## config.mk

```make
export PLATFORM = asap7
export DESIGN_NAME = rx_word_unpacker
export DESIGN_NICKNAME = d
export VERILOG_FILES = /design/src/rtl/rx_word_unpacker.sv
export SDC_FILE = /design/constraint.sdc
export NUM_CORES = 1
export LEC_CHECK = 0
export BUFFER_PORTS_ARGS = -buffer_cell BUFx4_ASAP7_75t_R
export CORE_MARGIN = 1
export CORE_UTILIZATION = 45
export CORNER = TC
export CTS_BUF_LIST = BUFx8_ASAP7_75t_R
export DETAILED_ROUTE_END_ITERATION = 10
export PLACE_DENSITY = 0.68
export SLEW_MARGIN = 10
export SYNTH_ARGS = -nofsm -noshare
export SYNTH_HDL_FRONTEND = slang
export SYNTH_SLANG_ARGS = --single-unit
```

## constraint.sdc

```tcl
# times in ps, capacitances in fF
create_clock -name i_clock -period 320 [get_ports i_clock]
set_input_delay 48 -clock i_clock [delete_from_list [all_inputs] [get_ports i_clock]]
set_output_delay 48 -clock i_clock [all_outputs]
set_load 3 [all_outputs]
```

## src/rtl/rx_word_unpacker.sv

```systemverilog
// rx_word_unpacker
// Pops 32-bit words from the receive FIFO and streams each one as four bytes
// over a valid/ready interface. Keeps a per-frame word count and pulses
// o_frame_done when the last byte of the final word of a frame is accepted.

module rx_word_unpacker #(
    parameter int FRAME_WORDS = 1024,
    parameter int CNT_W       = 16,
    parameter bit MSB_FIRST   = 1'b1
) (
    input  logic             i_clock,
    input  logic             i_reset_n,
    input  logic             i_flush,
    input  logic [31:0]      i_fifo_output_word,
    input  logic             i_fifo_is_empty_sig,
    output logic             o_read_next_word_cmd,
    output logic [7:0]       o_byte_data,
    output logic             o_byte_valid,
    input  logic             i_byte_ready,
    output logic [CNT_W-1:0] o_word_count,
    output logic             o_frame_done,
    output logic             o_busy
);

    typedef enum logic [1:0] {
        IDLE  = 2'd0,
        FETCH = 2'd1,
        LATCH = 2'd2,
        SEND  = 2'd3
    } state_t;

    // Count value of the last word in a frame; the word after it wraps to 0.
    localparam logic [CNT_W-1:0] LAST_CNT = CNT_W'(FRAME_WORDS - 1);
    // Byte lane of the FIFO word that goes out first.
    localparam int FIRST_LANE = MSB_FIRST ? 3 : 0;

    state_t      state;
    logic [31:0] word;
    logic [1:0]  idx;
    logic [1:0]  idx_next;
    logic        pending;
    logic        accept;

    // Latched word split into bytes in transmit order.
    logic [7:0]  word_bytes [4];

    for (genvar gi = 0; gi < 4; gi++) begin : g_byte
        localparam int SEL = MSB_FIRST ? (3 - gi) : gi;
        assign word_bytes[gi] = word[SEL*8 +: 8];
    end

    assign idx_next = idx + 2'd1;
    assign accept   = o_byte_valid && i_byte_ready;
    assign o_busy   = (state != IDLE);

    // Main control FSM with registered FIFO request, byte stream and counters.
    always_ff @(posedge i_clock or negedge i_reset_n) begin
        if (!i_reset_n) begin
            state                <= IDLE;
            word                 <= '0;
            idx                  <= '0;
            pending              <= 1'b0;
            o_read_next_word_cmd <= 1'b0;
            o_byte_data          <= '0;
            o_byte_valid         <= 1'b0;
            o_word_count         <= '0;
            o_frame_done         <= 1'b0;
        end else begin
            o_read_next_word_cmd <= 1'b0;
            o_frame_done         <= 1'b0;
            if (i_flush) begin
                // Abandon whatever is in flight, including a pop already issued.
                state        <= IDLE;
                idx          <= '0;
                pending      <= 1'b0;
                o_byte_valid <= 1'b0;
                o_word_count <= '0;
            end else begin
                case (state)
                    IDLE: begin
                        // Empty flag is only looked at here, so no pop can underflow.
                        if (!i_fifo_is_empty_sig) begin
                            state                <= FETCH;
                            o_read_next_word_cmd <= 1'b1;
                        end
                    end
                    FETCH: begin
                        // FIFO pops at the end of this cycle; q is valid next cycle.
                        state <= LATCH;
                    end
                    LATCH: begin
                        word         <= i_fifo_output_word;
                        idx          <= '0;
                        o_byte_valid <= 1'b1;
                        o_byte_data  <= i_fifo_output_word[FIRST_LANE*8 +: 8];
                        if (o_word_count == LAST_CNT) begin
                            o_word_count <= '0;
                            pending      <= 1'b1;
                        end else begin
                            o_word_count <= o_word_count + 1'b1;
                        end
                        state <= SEND;
                    end
                    SEND: begin
                        if (accept) begin
                            if (idx == 2'd3) begin
                                o_byte_valid <= 1'b0;
                                state        <= IDLE;
                                if (pending) begin
                                    o_frame_done <= 1'b1;
                                    pending      <= 1'b0;
                                end
                            end else begin
                                idx         <= idx_next;
                                o_byte_data <= word_bytes[idx_next];
                            end
                        end
                    end
                    default: begin
                        state <= IDLE;
                    end
                endcase
            end
        end
    end

endmodule

```

## Word level (Yosys, flattened, before mapping)

Index checks and enable logic that the tools add are counted.

- Register bits after elaboration: 64
- Input port bits: 37
- Output and inout bits: 28

- Add/subtract/negate cells: 2
- Order comparisons: 1
- Equal/unequal tests: 12
- Multiplexer cells: 33
- Bitwise logic cells: 2
- Reductions and logical operators: 12

Operators by type and width:

| cell | number |
|---|---|
| 2-to-1 mux 16 bit | 3 |
| 2-to-1 mux 8 bit | 4 |
| adder 16 x 1 -> 16 bit, second input constant | 1 |
| binary-select mux 8 bit (select 2 bit) | 1 |
| == test 16 x 10 -> 1 bit, second input constant | 1 |
| one-hot mux 8 bit (2 select lines) | 1 |
| != test 3 bit, second input constant | 5 |
| 2-to-1 mux 2 bit | 7 |
| 2-to-1 mux 1 bit | 13 |
| AND reduction 3 bit | 3 |
| one-hot mux 2 bit (4 select lines) | 1 |
| AND reduction 4 bit | 2 |
| == test 2 bit, second input constant | 3 |
| nonzero test 2 bit | 3 |
| != test 2 bit, second input constant | 2 |
| one-hot mux 1 bit (2 select lines) | 2 |
| one-hot mux 2 bit (2 select lines) | 1 |
| >= comparator 3 bit, second input constant | 1 |
| inverter 2 -> 3 bit | 1 |
| nonzero test 3 bit | 1 |
| adder 2 x 1 -> 2 bit, second input constant | 1 |
| == test 2 x 1 -> 1 bit, second input constant | 1 |
| logical NOT 2 bit | 1 |
| AND reduction 2 bit | 1 |
| 2 further kinds | 2 |

## Logic depth before layout (Yosys ltp)

Gate-level depths: netlist of the first run.

- Depth after elaboration: 8
- Gate-level depth with buffers: 6

## Worst setup path after synthesis of the first run

No wires, ideal clock.

- Path type: register to register
- From: register o_word_count[1]
- To: register o_word_count[10]
- Library setup time: 26.4 ps
- Arrival time: 235.8 ps
- Data required time: 293.6 ps
- Setup slack: 57.8 ps
- Stages on the path, launching flop included: 6
- Cells stage by stage: DFFASRHQNx1 -> OR5x1 -> BUFx3 -> OR3x2 -> OR4x1 -> AOI21x1

- Longest elaborated chain between the ends: 4
- Elaborated cells on any way between the ends: 5
- Classes of those cells: add/sub (1); eq/ne (1); mux (3)

Ends and longest elaborated chain:

| element | line | text |
|---|---|---|
| start, declared | 20 | `output logic [CNT_W-1:0] o_word_count,` |
| start signal, assigned | 100 | `o_word_count <= o_word_count + 1'b1;` |
| adder 16 x 1 -> 16 bit / == test 16 x 10 -> 1 bit (equally long branches) | 100, 96 |  |
| 2-to-1 mux 16 bit * | 96 | `if (o_word_count == LAST_CNT) begin` |
| 2-to-1 mux 16 bit * | 79 | `case (state)` |
| 2-to-1 mux 16 bit * | 71 | `if (i_flush) begin` |

Every way passes the cells marked *; elsewhere a longest branch is shown, timed or not. The select of a mux whose other input is x is not followed.
A chain may end at the register's enable or synchronous reset.

## Worst setup path after layout of the first run

Ends and elaborated chain as after synthesis.

==> impl_metrics.csv, run 1 <==
group,metric,value,unit
floorplan,core,107,um2
layout,post-route-util,58.1,%
hold_path,whs_path_depth,2,
logic_synthesis,yosys_warnings,1,
status,status,"finished clean",
logic_synthesis,synth_area_leaders,"DFFASRHQNx1, NAND2x1, OA211x2",
logic_synthesis,syn_inst,348,
clock_network,cts_tree,"built",
setup_path,crit_path_start_kind,"flop",
pwr,irDropWorstVdd,4.94,mV
routing,ant_nets,0,
logic_synthesis,synthSimpleGateAreaFrac,22.3,%
global_route,grt_usage,8.24,%
sta,grt_setup_unrepaired,"false",
clock_network,clk_pin_slew_worst_paths,14,ps
logic_synthesis,synth_comb_area_leader,"simple AND/OR/NAND/NOR gates",
setup_path,cp-end-kind,"flop",
hold_path,min_path_type,"in2reg",
layout,area_growth,25.6,%
sta,finalCriticalPeriod,273,ps
setup_path,critical_path_class,"reg2reg",
floorplan,start_util,46.3,%
routing,wl_per_cell,1.78,um
sta,slew_viol_final,0,
clock_network,h-tree-depth,3,
clock_network,cts_resized,0,
routing,drt_iter0_drc,113,
clock_network,cts.sinks,64,
pwr,power,681,uW
routing,num_vias,3659,
global_route,grt_overflow,0,
sta,hold_viol,0,
layout,drive_above_1_share,31.6,%
global_route,grt_start_max_net_pins,65,
sta,finalClockSkew,2.57,ps
routing,via_per_inst,6.65,
pwr,p_per_area,11000,nW/um2
global_route,grt_pass1_vias,3298,
layout,nFillCells,588,
logic_synthesis,syn_area,49.5,um2
sta,worst_pin_slew,166,ps
clock_network,cts_buffer_depth,2,
layout,regArea,24.3,um2
floorplan,die_area,156,um2
clock_network,ctsHoldBuffers,0,
sta,clock.fmax,3660,MHz
routing,drc_errors,0,
setup_path,critPathRequiredTime,354,ps
routing,drt-total-wl,981,um
clock_network,clk_latency,52,ps
place,portBuffers,64,
logic_synthesis,synth_adder_area_share,0,%
floorplan,die_x,12.5,um
logic_synthesis,synth_xor_area_share,2.06,%
setup_path,path_max_fanout,8,
logic_synthesis,ys_types,28,
sta,setup_tns,0,ps
sta,slew_headroom,48.2,%
sta,finalSetupViolCount,0,
clock_network,postCtsSetupBuffers,0,
logic_synthesis,ys_seq_area_share,49.0,%
clock_network,tritoncts.num_buffers,9,
setup_path,reg2regPathDepth,4,
logic_synthesis,yosysTopAreaCellShare,49.0,%
run,maxCapViolCount,0,
layout,diodes,0,
place,globalplace.congestion,0.556,
logic_synthesis,syn_area_per_cell,0.142,um2
floorplan,io_pins,65,
logic_synthesis,synth-compound-area-share,18.2,%
routing,drtPass1Iterations,3,
sta,layout_worst_path_cycle_share,85.3,%
layout,fin_nets,507,
clock_network,cts-root-buf,"BUFx8",
logic_synthesis,synth_area_leader_cell,"DFFASRHQNx1",
place,place_ws,45.9,ps
logic_synthesis,synth-seq-cells,64,
layout,multi_input_area,21.1,um2
sta,setup_ws,47.0,ps
setup_path,arrival,307,ps
floorplan,std_cell_rows,38,
pwr,leakagePower,0.0459,uW
place,hpwl,710,um
global_route,grt_pass1_wl,1630,um
floorplan,die_y,12.5,um
-- synthesized netlist by cell type --
cell	instances
AO22x1	8
INVx1	53
DFFASRHQNx1	64
XNOR2x2	2
BUFx2	21
AND5x1	3
AO32x1	1
XNOR2x1	4
NOR3x1	2
BUFx3	3
OR3x2	1
OR4x1	7
OA211x2	23
AO21x2	1
AO31x2	1
AO21x1	19
NAND2x1	40
OR5x1	8
OR2x2	4
OA21x2	23
AOI21x1	4
TIEHIx1	1
AND3x1	8
OR3x1	17
NOR2x1	4
AND4x1	15
AND2x2	8
OAI21x1	3
-- cell usage in the layout (no fill, tap or decap), drive strengths merged --
master / count
TIEHI: 64
OA21: 23
NOR2: 4
NAND2: 40
AO21: 20
AO22: 8
AND3: 8
AO32: 1
AOI21: 4
OR2: 4
OR5: 8
AO31: 1
DFFASRHQN: 64
BUF: 83
XNOR2: 6
AND2: 8
INV: 57
AND4: 15
OR3: 18
NOR3: 2
OA211: 23
OR4: 7
AND5: 3
OAI21: 3
-- worst max-delay path, stage by stage (launching register included) --
cell         delay [ps]
DFFASRHQNx1          73
OR5x1                71
OR3x2                54
OR4x1                42
AOI21x1              13
-- final cells by class --
| type | count | share of cell area, % |
|---|---|---|
| timing repair buffer | 72 | 11.8 |
| tie | 64 | 4.50 |
| sequential | 64 | 39.0 |
| multi-input combinational | 206 | 33.9 |
| clock inverter | 4 | 0.375 |
| inverter | 53 | 3.73 |
| clock buffer | 11 | 3.10 |
| tap | 76 | 3.56 |
-- sequential cells by signal (all words and copies together) (netlist names) --
register,cells
state,2
o_byte_data,8
o_byte_valid,1
idx,2
word,32
pending,1
o_word_count,16
o_frame_done,1
o_read_next_word_cmd,1
-- routing by layer --
layer | wire [um] | global-route usage, % | vias up
M1 | - | - | 1362
M2 | 386 | 20.5 | 2017
M3 | 455 | 14.6 | 235
M4 | 100 | 2.20 | 45
M5 | 40 | 3.65 | 0
M6 | 0 | 0 | 0
M7 | 0 | 0 | -
-- final timing paths --
path                                 startpoint                to  slack [ps]
worst max-delay path            o_word_count[1]  o_word_count[10]          47
min in group asynchronous             i_reset_n   o_word_count[5]          22
max in group asynchronous             i_reset_n          word[10]         255
worst max register to register  o_word_count[1]  o_word_count[10]          47
worst min register to register          pending      o_frame_done          65
worst min-delay path                    i_flush  o_word_count[10]          19
-- through the flow --
stage | cells | cell area (um2) | hold WS [ps]
after floorplan | 411 | 52.2 | 26.8
after global placement | 535 | 60.0 | 68.4
after detailed placement | 535 | 60.0 | 67.5
after CTS | 550 | 62.2 | 18.6
after global routing | 550 | 62.2 | 18.8
final | 550 | 62.2 | 19.3
-- report_power, final --
group	internal, uW	total [uW]	switching [uW]
logic	98.6	190	91.3
registers	258	286	28.4
clock network	119	205	85.6
-- logic make-up (layout without fill, tap and decap cells) --
logic type                count (synthesis)  in the layout
and+or+nand+nor                         117            117
buffers and inverters                    77            140
AOI/OAI and AO/OA                        83             83
other                                     1             64
xor gates and xnor gates                  6              6
DFF                                      64             64
Power figures use the tool's default switching activity.
==> run 2: changes to the inputs <==
- PLACE_DENSITY: 0.68 -> 0.76
==> impl_metrics.csv, run 2 (synthesized netlist as in run 1, its figures left out) <==
group,metric,value,unit
clock_network,clk_pin_slew_worst_paths,14,ps
floorplan,die_y,12.5,um
setup_path,critPathRequiredTime,354,ps
sta,worst_pin_slew,154,ps
layout,fin_area,62.2,um2
global_route,grt_start_max_net_pins,65,
routing,drtPass1Iterations,4,
place,hpwl,721,um
setup_path,critical_path_class,"reg2reg",
sta,finalClockSkew,3.31,ps
global_route,grt_pass1_vias,3425,
setup_path,rrSetupSlack,26,ps
layout,area_growth,25.7,%
clock_network,cts_buffer_depth,2,
clock_network,tritoncts.num_buffers,9,
place,globalplace.congestion,0.577,
global_route,grt_pass1_wl,1610,um
floorplan,start_util,46.3,%
routing,via_per_inst,6.55,
sta,finalSetupViolCount,0,
sta,slew_headroom,51.9,%
global_route,grt_overflow,0,
layout,fin_nets,509,
pwr,p_per_area,10700,nW/um2
pwr,switching_power,206,uW
sta,layout_worst_path_cycle_share,91.9,%
floorplan,io_pins,65,
layout,largest_registers,"word (32), o_word_count (16), o_byte_data (8)",
pwr,irDropWorstVdd,5.85,mV
clock_network,cts-root-buf,"BUFx8",
clock_network,cts.sinks,64,
routing,drt-total-wl,974,um
layout,diodes,0,
floorplan,std_cell_rows,38,
floorplan,die_x,12.5,um
setup_path,crit_path_start_kind,"flop",
run,maxCapViolCount,0,
routing,num_vias,3621,
clock_network,postCtsSetupBuffers,0,
floorplan,die_area,156,um2
sta,finalCriticalPeriod,294,ps
setup_path,cp-end-kind,"flop",
clock_network,cts_tree,"built",
global_route,grt_usage,8.06,%
sta,setup_tns,0,ps
layout,final_cells,553,
clock_network,h-tree-depth,3,
clock_network,clk_latency,53,ps
pwr,power_frac_seq,43.4,%
status,status,"finished clean",
pwr,leakagePower,0.0460,uW
hold_path,min_path_type,"in2reg",
floorplan,core,107,um2
routing,drt_iter0_drc,166,
clock_network,cts_resized,0,
routing,wl_per_cell,1.76,um
sta,clock.fmax,3400,MHz
layout,largest_reg_flops,32,
sta,slew_viol_final,0,
routing,ant_nets,0,
pwr,p_comb_share,28.6,%
layout,layout_common_cells,"DFFASRHQNx1, TIEHIx1, BUFx4",
pwr,p_clk_share,28.0,%
layout,drive_above_1_share,31.4,%
pwr,switching_share,31.0,%
place,portBuffers,64,
clock_network,ctsHoldBuffers,0,
setup_path,path_max_fanout,50,
setup_path,arrival,327,ps
sta,hold_viol,0,
sta,grt_setup_unrepaired,"false",
place,place_area,60.2,um2
pwr,intPower,458,uW
routing,drc_errors,0,
place,dp_cells,537,
layout,largest_register,"word",
## run 2: cell types whose count changed in the layout (fill, tap and decap cells not counted), sizes merged
cell  previous run  this run
INV             57        60
## run 2: final cells by class
class / count / area [um2]
Sequential cell: 64 / 24.3
Tap cell: 76 / 2.22
Multi-Input combinational cell: 206 / 21.1
Timing Repair Buffer: 74 / 7.58
Clock inverter: 7 / 0.379
Inverter: 53 / 2.32
Tie cell: 64 / 2.80
Clock buffer: 9 / 1.57
Fill cell: 551 / 44.7
## run 2: layer usage
metal | up-vias | GRT usage, % | wire (um)
M1 | 1369 | - | -
M5 | 0 | 2.73 | 39
M3 | 263 | 15.0 | 452
M7 | - | 0 | 0
M2 | 1946 | 19.0 | 357
M6 | 0 | 0 | 0
M4 | 43 | 3.22 | 126
## run 2: critical path, stage by stage (launching register included)
cell         delay (ps)
DFFASRHQNx1          83
BUFx3                42
OR3x1                36
BUFx6f               29
NAND2x1              27
OA21x2               25
## run 2: through the flow
stage               worst slack (ps)  total power (uW)  util [%]  hold slack (ps)
floorplan                       57.8               426         -             26.8
global placement                51.4               478      56.3             66.2
detailed placement              46.4               481      56.3             67.7
CTS                             37.8               666      58.2             19.4
global route                    30.9               687      58.2             19.0
finish                          26.1               663      58.2             19.6
## run 2: power groups by stage
stage | registers, uW | clock network [uW] | logic, uW
4_1_cts | 288 | 188 | 190
6_report | 288 | 186 | 190
2_1_floorplan | 287 | 0 | 139
5_1_grt | 290 | 196 | 200
3_3_place_gp | 292 | 0 | 186
3_5_place_dp | 291 | 0 | 189
## run 2: path summary, 6_finish.rpt
| check | from | endpoint | depth (start not counted) |
|---|---|---|---|
| setup / recovery | state[1] | word[8] | 5 |
| hold / removal | i_flush | o_word_count[10] | 2 |
| setup reg to reg | state[1] | word[8] | 5 |
| hold reg to reg | pending | o_frame_done | 2 |
| max in group asynchronous | i_reset_n | o_byte_data[4] | 1 |
| min in group asynchronous | i_reset_n | o_word_count[6] | 1 |
